===== src/rtl/axis_slave_byte_fifo.sv =====
// AXI-Stream slave word FIFO with an LSB-first byte serialiser for the 9x8 processor read port.
// Optional per-byte tkeep support is enabled by defining AXIS_SLAVE_BYTE_FIFO_TKEEP_EN.
module axis_slave_byte_fifo #(
  parameter  int DATA_WIDTH = 16,
  parameter  int DEPTH      = 16,
  localparam int CW         = $clog2(DEPTH) + 1
) (
  input  logic                    i_clk,
  input  logic                    i_rst_n,
  input  logic                    s_axis_tvalid,
  output logic                    s_axis_tready,
  input  logic                    s_axis_tlast,
  input  logic [DATA_WIDTH-1:0]   s_axis_tdata,
`ifdef AXIS_SLAVE_BYTE_FIFO_TKEEP_EN
  input  logic [DATA_WIDTH/8-1:0] s_axis_tkeep,
`endif
  output logic [7:0]              o_byte,
  output logic                    o_byte_valid,
  input  logic                    i_byte_rd,
  output logic                    o_byte_last,
  output logic [CW-1:0]           o_words,
  input  logic                    i_flush
);

  localparam int NB = DATA_WIDTH / 8;
  localparam int AW = $clog2(DEPTH);
  localparam int IW = (NB > 1) ? $clog2(NB) : 1;

  typedef struct packed {
    logic [NB-1:0]         keep;
    logic                  last;
    logic [DATA_WIDTH-1:0] data;
  } entry_t;

  entry_t        r_mem [DEPTH];
  logic [AW:0]   r_wr_ptr;
  logic [AW:0]   r_rd_ptr;
  entry_t        r_head;
  logic          r_head_valid;
  logic [IW-1:0] r_idx;

  logic          w_empty;
  logic          w_full;
  logic [NB-1:0] w_in_keep;
  entry_t        w_in_entry;
  entry_t        w_rd_entry;
  logic          w_store;
  logic [IW-1:0] w_first_idx;
  logic [IW-1:0] w_next_idx;
  logic          w_has_next;
  logic          w_pop_byte;
  logic          w_consume;
  logic          w_load;

`ifdef AXIS_SLAVE_BYTE_FIFO_TKEEP_EN
  assign w_in_keep = s_axis_tkeep;
`else
  assign w_in_keep = '1;
`endif

  assign w_empty       = (r_wr_ptr == r_rd_ptr);
  assign w_full        = (r_wr_ptr[AW] != r_rd_ptr[AW]) &&
                         (r_wr_ptr[AW-1:0] == r_rd_ptr[AW-1:0]);
  assign s_axis_tready = ~w_full & ~i_flush & i_rst_n;

  // An all-zero keep without tlast carries nothing; it is handshaken and dropped.
  assign w_store    = s_axis_tvalid & s_axis_tready & ((|w_in_keep) | s_axis_tlast);
  assign w_rd_entry = r_mem[r_rd_ptr[AW-1:0]];

  // NOTE: every always_comb output gets a default first so no latch is inferred.
  always_comb begin
    w_in_entry.keep = w_in_keep;
    w_in_entry.last = s_axis_tlast;
    w_in_entry.data = '0;
    for (int i = 0; i < NB; i++) begin
      if (w_in_keep[i]) w_in_entry.data[8*i +: 8] = s_axis_tdata[8*i +: 8];
    end
  end

  // Priority encoders: lowest kept byte of the word being loaded, next kept byte above r_idx.
  always_comb begin
    w_first_idx = '0;
    for (int i = NB - 1; i >= 0; i--) begin
      if (w_rd_entry.keep[i]) w_first_idx = IW'(i);
    end
  end

  always_comb begin
    w_next_idx = r_idx;
    w_has_next = 1'b0;
    for (int i = NB - 1; i >= 0; i--) begin
      if (r_head.keep[i] && (i > int'(r_idx))) begin
        w_next_idx = IW'(i);
        w_has_next = 1'b1;
      end
    end
  end

  assign w_pop_byte = r_head_valid & i_byte_rd;
  assign w_consume  = w_pop_byte & ~w_has_next;
  assign w_load     = (~r_head_valid | w_consume) & ~w_empty;

  // NOTE: storage array has no reset; validity is tracked by the pointers alone.
  always_ff @(posedge i_clk) begin
    if (w_store) r_mem[r_wr_ptr[AW-1:0]] <= w_in_entry;
  end

  // NOTE: sequential state uses non-blocking assignments so all registers update together.
  always_ff @(posedge i_clk or negedge i_rst_n) begin
    if (!i_rst_n) begin
      r_wr_ptr     <= '0;
      r_rd_ptr     <= '0;
      r_head       <= '0;
      r_head_valid <= 1'b0;
      r_idx        <= '0;
    end else if (i_flush) begin
      r_wr_ptr     <= '0;
      r_rd_ptr     <= '0;
      r_head_valid <= 1'b0;
      r_idx        <= '0;
    end else begin
      if (w_store) r_wr_ptr <= r_wr_ptr + 1'b1;
      if (w_load) begin
        r_rd_ptr     <= r_rd_ptr + 1'b1;
        r_head       <= w_rd_entry;
        r_head_valid <= 1'b1;
        r_idx        <= w_first_idx;
      end else if (w_consume) begin
        r_head_valid <= 1'b0;
        r_idx        <= '0;
      end else if (w_pop_byte) begin
        r_idx <= w_next_idx;
      end
    end
  end

  assign o_byte_valid = r_head_valid;
  assign o_byte       = r_head_valid ? r_head.data[8*r_idx +: 8] : 8'h00;
  assign o_byte_last  = r_head_valid & r_head.last & ~w_has_next;
  assign o_words      = r_wr_ptr - r_rd_ptr;

endmodule


===== config.mk =====
export PLATFORM = ihp-sg13g2
export DESIGN_NAME = axis_slave_byte_fifo
export DESIGN_NICKNAME = d
export VERILOG_FILES = /design/src/rtl/axis_slave_byte_fifo.sv
export SDC_FILE = /design/constraint.sdc
export NUM_CORES = 1
export LEC_CHECK = 0
export BUFFER_PORTS_ARGS = -buffer_cell sg13g2_buf_2
export CAP_MARGIN = 10
export CORE_MARGIN = 22
export CORE_UTILIZATION = 56
export CTS_BUF_LIST = sg13g2_buf_2 sg13g2_buf_4 sg13g2_buf_8
export DETAILED_ROUTE_END_ITERATION = 10
export HOLD_SLACK_MARGIN = 0.03
export PLACE_DENSITY = 0.79
export SYNTH_ARGS = -nofsm -noshare
export SYNTH_HDL_FRONTEND = slang
export SYNTH_SLANG_ARGS = --single-unit
export TNS_END_PERCENT = 5

===== constraint.sdc =====
create_clock -name i_clk -period 1.41 [get_ports i_clk]
set_input_delay 0.282 -clock i_clk [delete_from_list [all_inputs] [get_ports i_clk]]
set_output_delay 0.282 -clock i_clk [all_outputs]
set_load 0.005 [all_outputs]

-- Word level (Yosys, flattened, before mapping)
Memories as Yosys holds them, arrays and structs flattened. A register that Yosys moved wholly into a read port is not among the register bits.
Index checks and enable logic that the tools add are counted.
- add/sub/neg operators: 3
- order comparisons: 1
- equal/unequal tests: 3
- shift operators: 1
- muxes and demuxes: 18
- bitwise operators: 14
- reduce and logical (&&, ||, !) cells: 10
- operators by type and width (operator ; count):
    two-way mux 5 bit ; 4
    indexed part select 16 x 5 -> 8 bit ; 1
    two-way mux 1 bit ; 13
    adder 5 x 1 -> 5 bit, second input constant ; 2
    bitwise AND 1 bit ; 8
    two-way mux 8 bit ; 1
    nonzero test 4 bit ; 2
    equality test 5 bit ; 1
    inverter 1 bit ; 5
    subtractor 5 bit ; 1
    equality test 4 bit ; 1
    AND reduction 2 bit ; 2
    nonzero test 2 bit ; 2
    nonzero test 3 bit ; 1
    logical AND 1 bit ; 2
    > comparator 1 bit, first input constant ; 1
    zero test 1 bit ; 1
    != test 1 bit ; 1
    bitwise OR 1 bit ; 1
- bits in registers: 14
- bits in writable memories: 272
- input port bits: 22
- output and inout bits: 16
- word-level logic and storage cells: 56
- memories kept: 1
- memories (name ; depth ; width ; read ports ; clocked after Yosys merged registers in ; write ports ; line ; text):
    r_mem ; 16 ; 17 ; 1 ; 1 ; 1 ; 35 ; entry_t r_mem [DEPTH];

-- Logic depth before layout (Yosys ltp)
Gate-level depths: netlist (run 1).
- depth in word-level cells: 9
- gate-level depth with buffers: 10
- gate-level depth less buffers: 6

-- Worst setup path after synthesis (run 1)
No wires, ideal clock.
- path kind: reg-to-reg
- start: reg r_rd_ptr[2]
- end: mem r_mem[5][10] (netlist name)
- library setup time: 122 ps
- arrival time: 1282 ps
- data required time: 1288 ps
- path slack: 5 ps
- cell stages (with the launch flop): 11
- period minus slack after synthesis: 1405 ps
- path through: dfrbpq_1 buf_8 xor2_1 nor4_2 a21o_1 buf_8 nor3_2 nand2_1 buf_4 buf_8 mux2_1
- word-level cells in the longest chain between the ends: 8
- ends and longest elaborated chain (element ; line ; text):
    start, declared ; 37 ; logic [AW:0] r_rd_ptr;
    start signal, assigned ; 124 ; r_rd_ptr <= r_rd_ptr + 1'b1;
    equality test 4 bit ; 63 ; (r_wr_ptr[AW-1:0] == r_rd_ptr[AW-1:0]);
    logical AND 1 bit ; 62 ; assign w_full = (r_wr_ptr[AW] != r_rd_ptr[AW]) &&
    inverter 1 bit ; 64 ; assign s_axis_tready = ~w_full & ~i_flush & i_rst_n;
    bitwise AND 1 bit (2 in series) ; 64 ;
    bitwise AND 1 bit ; 67 ; assign w_store = s_axis_tvalid & s_axis_tready & ((|w_in_keep) | s_axis_tlast);
    two-way mux 1 bit ; 105 ; if (w_store) r_mem[r_wr_ptr[AW-1:0]] <= w_in_entry;
    two-way mux 1 bit (not written as such) ; 105 ;
    end, declared ; 35 ;
No other way between the ends.

-- Worst setup path after layout (run 1)
- start: reg r_rd_ptr[0]
- end: out o_words[4]
- word-level cells in the longest chain between the ends: 1
- ends and longest elaborated chain (element ; line ; text):
    subtractor 5 bit ; 140 ; assign o_words = r_wr_ptr - r_rd_ptr;
    end, declared ; 21 ; output logic [CW-1:0] o_words,
No other way between the ends.

==> results.toml, run 1 <==
[grt]
overflow = 0
grt_pass1_wl_mm = 68.2
grt_max_degree = 9
grt_usage_pct = 9.04
grt_pass1_vias = 9021
antenna_found_initial = 0

[synth]
syn-instance-count = 933
yosys_warnings = 1
syn-cell-area_um2 = 25600
ys_ff_latch = 302
ys_seq_area_share_pct = 57.9
ys_types = 31
avgSynthCellArea_um2 = 27.4

[worst_setup_path]
worstSetupStartpointType = "flip-flop"
crit_path_max_fanout = 3
required_ps = 1130
cp.arrival_ps = 1350
crit_type = "reg2out"
worstSetupEndpointType = "primary output"

[cts]
root_buffer = "buf_8"
holdBufCountCts = 0
cts_inserted_buffers = 47
clock_sinks = 302
cts_buffer_depth = 3
clk_pin_slew_ps = 30
htree_levels = 3
cts_tree = "done"
clock_latency_ps = 290

[placement]
place_ws_ps = -186
gp_congestion = 0.475
placed_area_um2 = 28900
numPlacedInstances = 1316
dp_hpwl_mm = 33.6
port_buffers = 37

[detailed_routing]
drc_errors = 0
routed.top_layer = "Metal4"
ant_nets = 0
drt_iter0_drc = 318
via_per_inst = 6.06
drt-metal2-wl_mm = 24.2
wl_mm = 45.4
wl_metal4_mm = 1.21
num_vias = 8332
wire_per_inst_um = 33.1
firstDrtPassIters = 4
wl_metal3_mm = 20.0

[timing]
hold_viol = 0
rsz0062_at_grt = "yes"
finalSetupViolations = 165
clock.fmax_ghz = 0.613
fin_skew_ps = 8.72
tightest_slew_ps = 260
drv_slew = 0
layout_min_cycle_time_ps = 1630
min_period_over_period_pct = 116
slew_headroom_pct = 89.6
setup_slack_ps = -221
drv_fanout = 0

[final_layout]
nets = 1395
layout_commonest_cell = "dfrbpq_1"
mostFrequentLayoutCells = "300 x dfrbpq_1, 280 x mux2_1, 272 x tiehi"
drive_above_1_share_pct = 16.0
fill_cells = 1890
area_delta_synth_final_pct = 19.2
antenna_cells = 0
instances_no_fill = 1374
finalInstanceArea_um2 = 30500

[pwr]
power.internal_mw = 16.8
pwr-share-clk_pct = 23.0
pwr-share-comb_pct = 15.4
powerDensity_nw_per_um2 = 668
pwr-share-seq_pct = 61.6
p_sw_share_pct = 17.4
switching_power_mw = 3.55
ir_drop_mv = 10.1
p_leak_nw = 1140

[die]
core-area_um2 = 45100
die_area_um2 = 66400
fp.dieH_um = 258
n_tap_cell = 0
die_w_um = 258
row_count = 56
ioPinCount = 38
start_util_pct = 56.7

[worst_hold_path]
hold_class = "in2reg"

[outcome]
status = "finished with violations"
violations = "setup timing"

[job]
maxCapViolCount = 0
[cells in the mapped netlist]
cell,n,area (um^2)
a21o_1,18,229
a21oi_1,23,209
a21oi_2,1,14.5
a221oi_1,1,14.5
a22oi_1,34,369
and2_1,16,145
and3_1,2,25.4
buf_1,58,421
buf_16,1,45.4
buf_2,7,63.5
buf_4,16,232
buf_8,21,495
dfrbpq_1,302,14800
inv_1,5,27.2
mux2_1,280,5080
mux4_1,68,2590
nand2_1,18,131
nand2_2,1,10.9
nand2b_1,3,27.2
nand3_1,5,45.4
nand3b_1,2,25.4
nand4_1,3,32.7
nor2_1,15,109
nor2b_1,6,54.4
nor3_2,3,49.0
nor4_2,1,21.8
o21ai_1,4,36.3
or2_1,1,9.07
tiehi,1,7.26
xnor2_1,6,87.1
xor2_1,11,160
[sequential cells by signal (all words and copies together) (netlist names)]
signal,cells
r_rd_ptr,5
r_wr_ptr,5
r_head,18
r_idx,1
r_mem,272
o_byte_valid,1
[metal layers]
| metal | track usage (%) | vias to the layer above |
|---|---|---|
| Metal4 | 0.172 | 0 |
| Metal1 | - | 4333 |
| Metal2 | 22.7 | 3862 |
| Metal5 | 0 | - |
| Metal3 | 14.2 | 137 |
[worst paths after layout]
check / depth (start not counted) / to / slack [ps] / start
min in group asynchronous: 2 / r_wr_ptr[0] / 260 / i_rst_n
max in group asynchronous: 4 / r_head[3] / 530 / i_rst_n
setup reg to reg: 10 / r_mem[5][2] / -170 / r_rd_ptr[0]
setup / recovery: 8 / o_words[4] / -220 / r_rd_ptr[0]
hold / removal: 2 / r_mem[0][14] / 210 / s_axis_tdata[14]
hold reg to reg: 1 / r_head[17] / 280 / r_head[17]
[worst max-delay path, stage by stage, from the launching register on]
cell	delay (ps)
dfrbpq_2	190
buf_2	70
nor2b_2	120
a21oi_2	70
o21ai_1	180
o21ai_1	140
a21oi_2	90
xnor2_1	100
buf_2	90
[layout make-up]
class / instances / area [um^2] / share of cell area, %
flip-flops and latches: 302 / 14800 / 48.6
multi-input cells: 522 / 9540 / 31.3
repair buffers: 223 / 2960 / 9.73
clock buffers: 49 / 1160 / 3.79
tie cells: 272 / 1970 / 6.48
inverters: 5 / 29.0 / 0.0953
clock inverters: 1 / 7.26 / 0.0238
[metrics by stage]
| step | power (mW) | TNS [ps] | hold WS (ps) | util (%) |
|---|---|---|---|---|
| final | 20.4 | -8840 | 205 | 67.5 |
| after global routing | 20.9 | -27770 | 171 | 67.5 |
| after CTS | 20.3 | -4820 | 178 | 67.0 |
| after detailed placement | 15.6 | -23950 | 276 | 64.0 |
| after global placement | 15.6 | -19580 | 276 | 64.0 |
| after floorplan | 14.8 | 0 | 263 | - |
[what timing repair did]
action,CTS,global route
setup endpoints to repair,151,304
pin swaps,8,9
gates resized for setup,42,33
setup buffers,3,6
[kinds of logic after synthesis]
kind of cell	Yosys count	synth area share, %
flip-flops	302	57.9
AO/OA/AOI/OAI	81	3.41
buffers and inverters	108	5.03
XOR/XNOR	17	0.965
other	1	0.0284
multiplexers	348	30.0
AND/OR/NAND/NOR	76	2.68
[power by group through the flow]
stage          Sequential, mW  Combinational [mW]  Clock (mW)
6_report                 12.6                3.13        4.67
4_1_cts                  12.5                3.09        4.68
5_1_grt                  12.6                3.32        4.99
2_1_floorplan            12.6                2.23           0
3_3_place_gp             12.6                2.95           0
3_5_place_dp             12.7                2.99           0
No activity file was read; power rests on OpenSTA's default activity.
==> run 2, diff against run 1 <==
- CORE_UTILIZATION: 56 -> 60
- PLACE_DENSITY: 0.79 -> 0.81
- clock period: 1.41 -> 1.6 ns (I/O delays scaled with it)
==> results.toml, run 2 (synthesis gave the netlist of run 1 again) <==
[placement]
dp_hpwl_mm = 32.6
port_buffers = 37
numPlacedInstances = 1296
gp_congestion = 0.475

[worst_setup_path]
cp.arrival_ps = 1260
crit_path_max_fanout = 8
critPathMaxStageDelay_ps = 230
worstSetupEndpointType = "primary output"
slowest_stage = "dfrbpq_1"
crit_type = "reg2out"
required_ps = 1280
worstSetupStartpointType = "flip-flop"
cp_cell_sequence = "buf_2 -> inv_1 -> a21oi_1 -> a21oi_1 -> a21oi_2 -> xnor2_1 -> buf_2"

[timing]
clock.fmax_ghz = 0.632
drv_fanout = 0
rsz0062_at_grt = "yes"
fin_skew_ps = 16.6
hold_viol = 0
slew_headroom_pct = 88.7
fin_hold_ws_ps = 244
layout_min_cycle_time_ps = 1580
drv_slew = 0
finalSetupViolations = 0
min_period_over_period_pct = 98.9
tightest_slew_ps = 283

[cts]
clock_sinks = 302
clock_latency_ps = 300
cts_inserted_buffers = 47
htree_levels = 3
cts_buffer_depth = 3
cts_tree = "done"
clk_pin_slew_ps = 30
root_buffer = "buf_8"

[detailed_routing]
drc_errors = 0
num_vias = 8173
wl_metal4_um = 800
wl_mm = 42.8
ant_nets = 0
wl_metal3_mm = 19.1
via_per_inst = 6.04
drt_iter0_drc = 464
wire_per_inst_um = 31.6
drt-metal2-wl_mm = 22.9
firstDrtPassIters = 4

[final_layout]
layout_commonest_cell = "dfrbpq_1"
nets = 1374
largest_register_ffs = 272
utilization_pct = 69.9
antenna_cells = 0
drive_above_1_share_pct = 12.7
fill_cells = 1752
mostFrequentLayoutCells = "298 x dfrbpq_1, 280 x mux2_1, 272 x tiehi"
seqCellArea_um2 = 14800
multiInputGateArea_um2 = 9510
instances_no_fill = 1353
area_delta_synth_final_pct = 14.9

[die]
die_w_um = 250
n_tap_cell = 0
core-area_um2 = 42000
die_area_um2 = 62700
fp.dieH_um = 250
ioPinCount = 38
start_util_pct = 60.8
row_count = 54

[grt]
grt_usage_pct = 9.08
grt_pass1_vias = 9007
overflow = 0
antenna_found_initial = 0
grt_pass1_wl_mm = 65.2
grt_max_degree = 9

[worst_hold_path]
hold_class = "in2reg"

[pwr]
powerDensity_nw_per_um2 = 602
p_leak_nw = 987
ir_drop_mv = 14.6

[outcome]
status = "finished, final reports clean"

[job]
maxCapViolCount = 0
run 2: cell count changes in the layout (fill, tap and decap cells not counted), moves of 4 or more:
cell	change
buf_16	-7
buf_2	+19
buf_4	-16
buf_8	-35
a21oi_2	-4
buf_1	+18
a21oi_1	+4
run 2: final cells by class:
class	count	share of cell area (%)
Tie cell	272	6.72
Clock buffer	49	3.94
Sequential cell	302	50.4
Multi-Input combinational cell	522	32.4
Inverter	5	0.0927
Clock inverter	1	0.0247
Timing Repair Buffer	202	6.44
run 2: power breakdown:
group / internal, mW / switching, mW
clock network: 2.26 / 1.84
registers: 10.9 / 0.182
logic: 1.51 / 1.03
run 2: per-layer routing:
metal | share of wire, % | track usage (%)
Metal2 | 54 | 22.4
Metal3 | 45 | 14.6
Metal4 | 1.9 | 0.141
Metal5 | 0 | 0
run 2: per-stage QoR:
step                      instance area, um^2  total power, mW  TNS (ps)  setup slack [ps]
after floorplan                         27500             13.0         0               195
after global placement                  28000             13.6     -67.7             -10.9
after detailed placement                28100             13.6      -161             -23.8
after CTS                               29300             17.7     -63.2             -28.1
after global routing                    29400             18.2      -185             -77.4
final                                   29400             17.7         0              18.4
run 2: final timing paths:
path,start,endpoint,slack [ps],cells after the start
setup / recovery,r_rd_ptr[2],o_words[4],20,7
hold / removal,s_axis_tdata[12],r_mem[15][12],240,2
setup reg to reg,r_wr_ptr[3],r_mem[14][3],70,7
hold reg to reg,r_head[17],r_head[17],290,1
max in group asynchronous,i_rst_n,r_head[5],410,5
min in group asynchronous,i_rst_n,r_wr_ptr[4],350,2
run 2: repair_timing:
action	CTS	global route
hold buffers	0	0
resized for setup	9	16
pin swaps	1	6
setup endpoints to repair	20	250
setup buffers	1	6
run 2: critical path: cells and delay by family (launching register included):
kind | cells | cell delay [ps]
DFF | 1 | 230
xor gates and xnor gates | 1 | 100
buffers and inverters | 3 | 380
AOI/OAI and AO/OA | 3 | 270
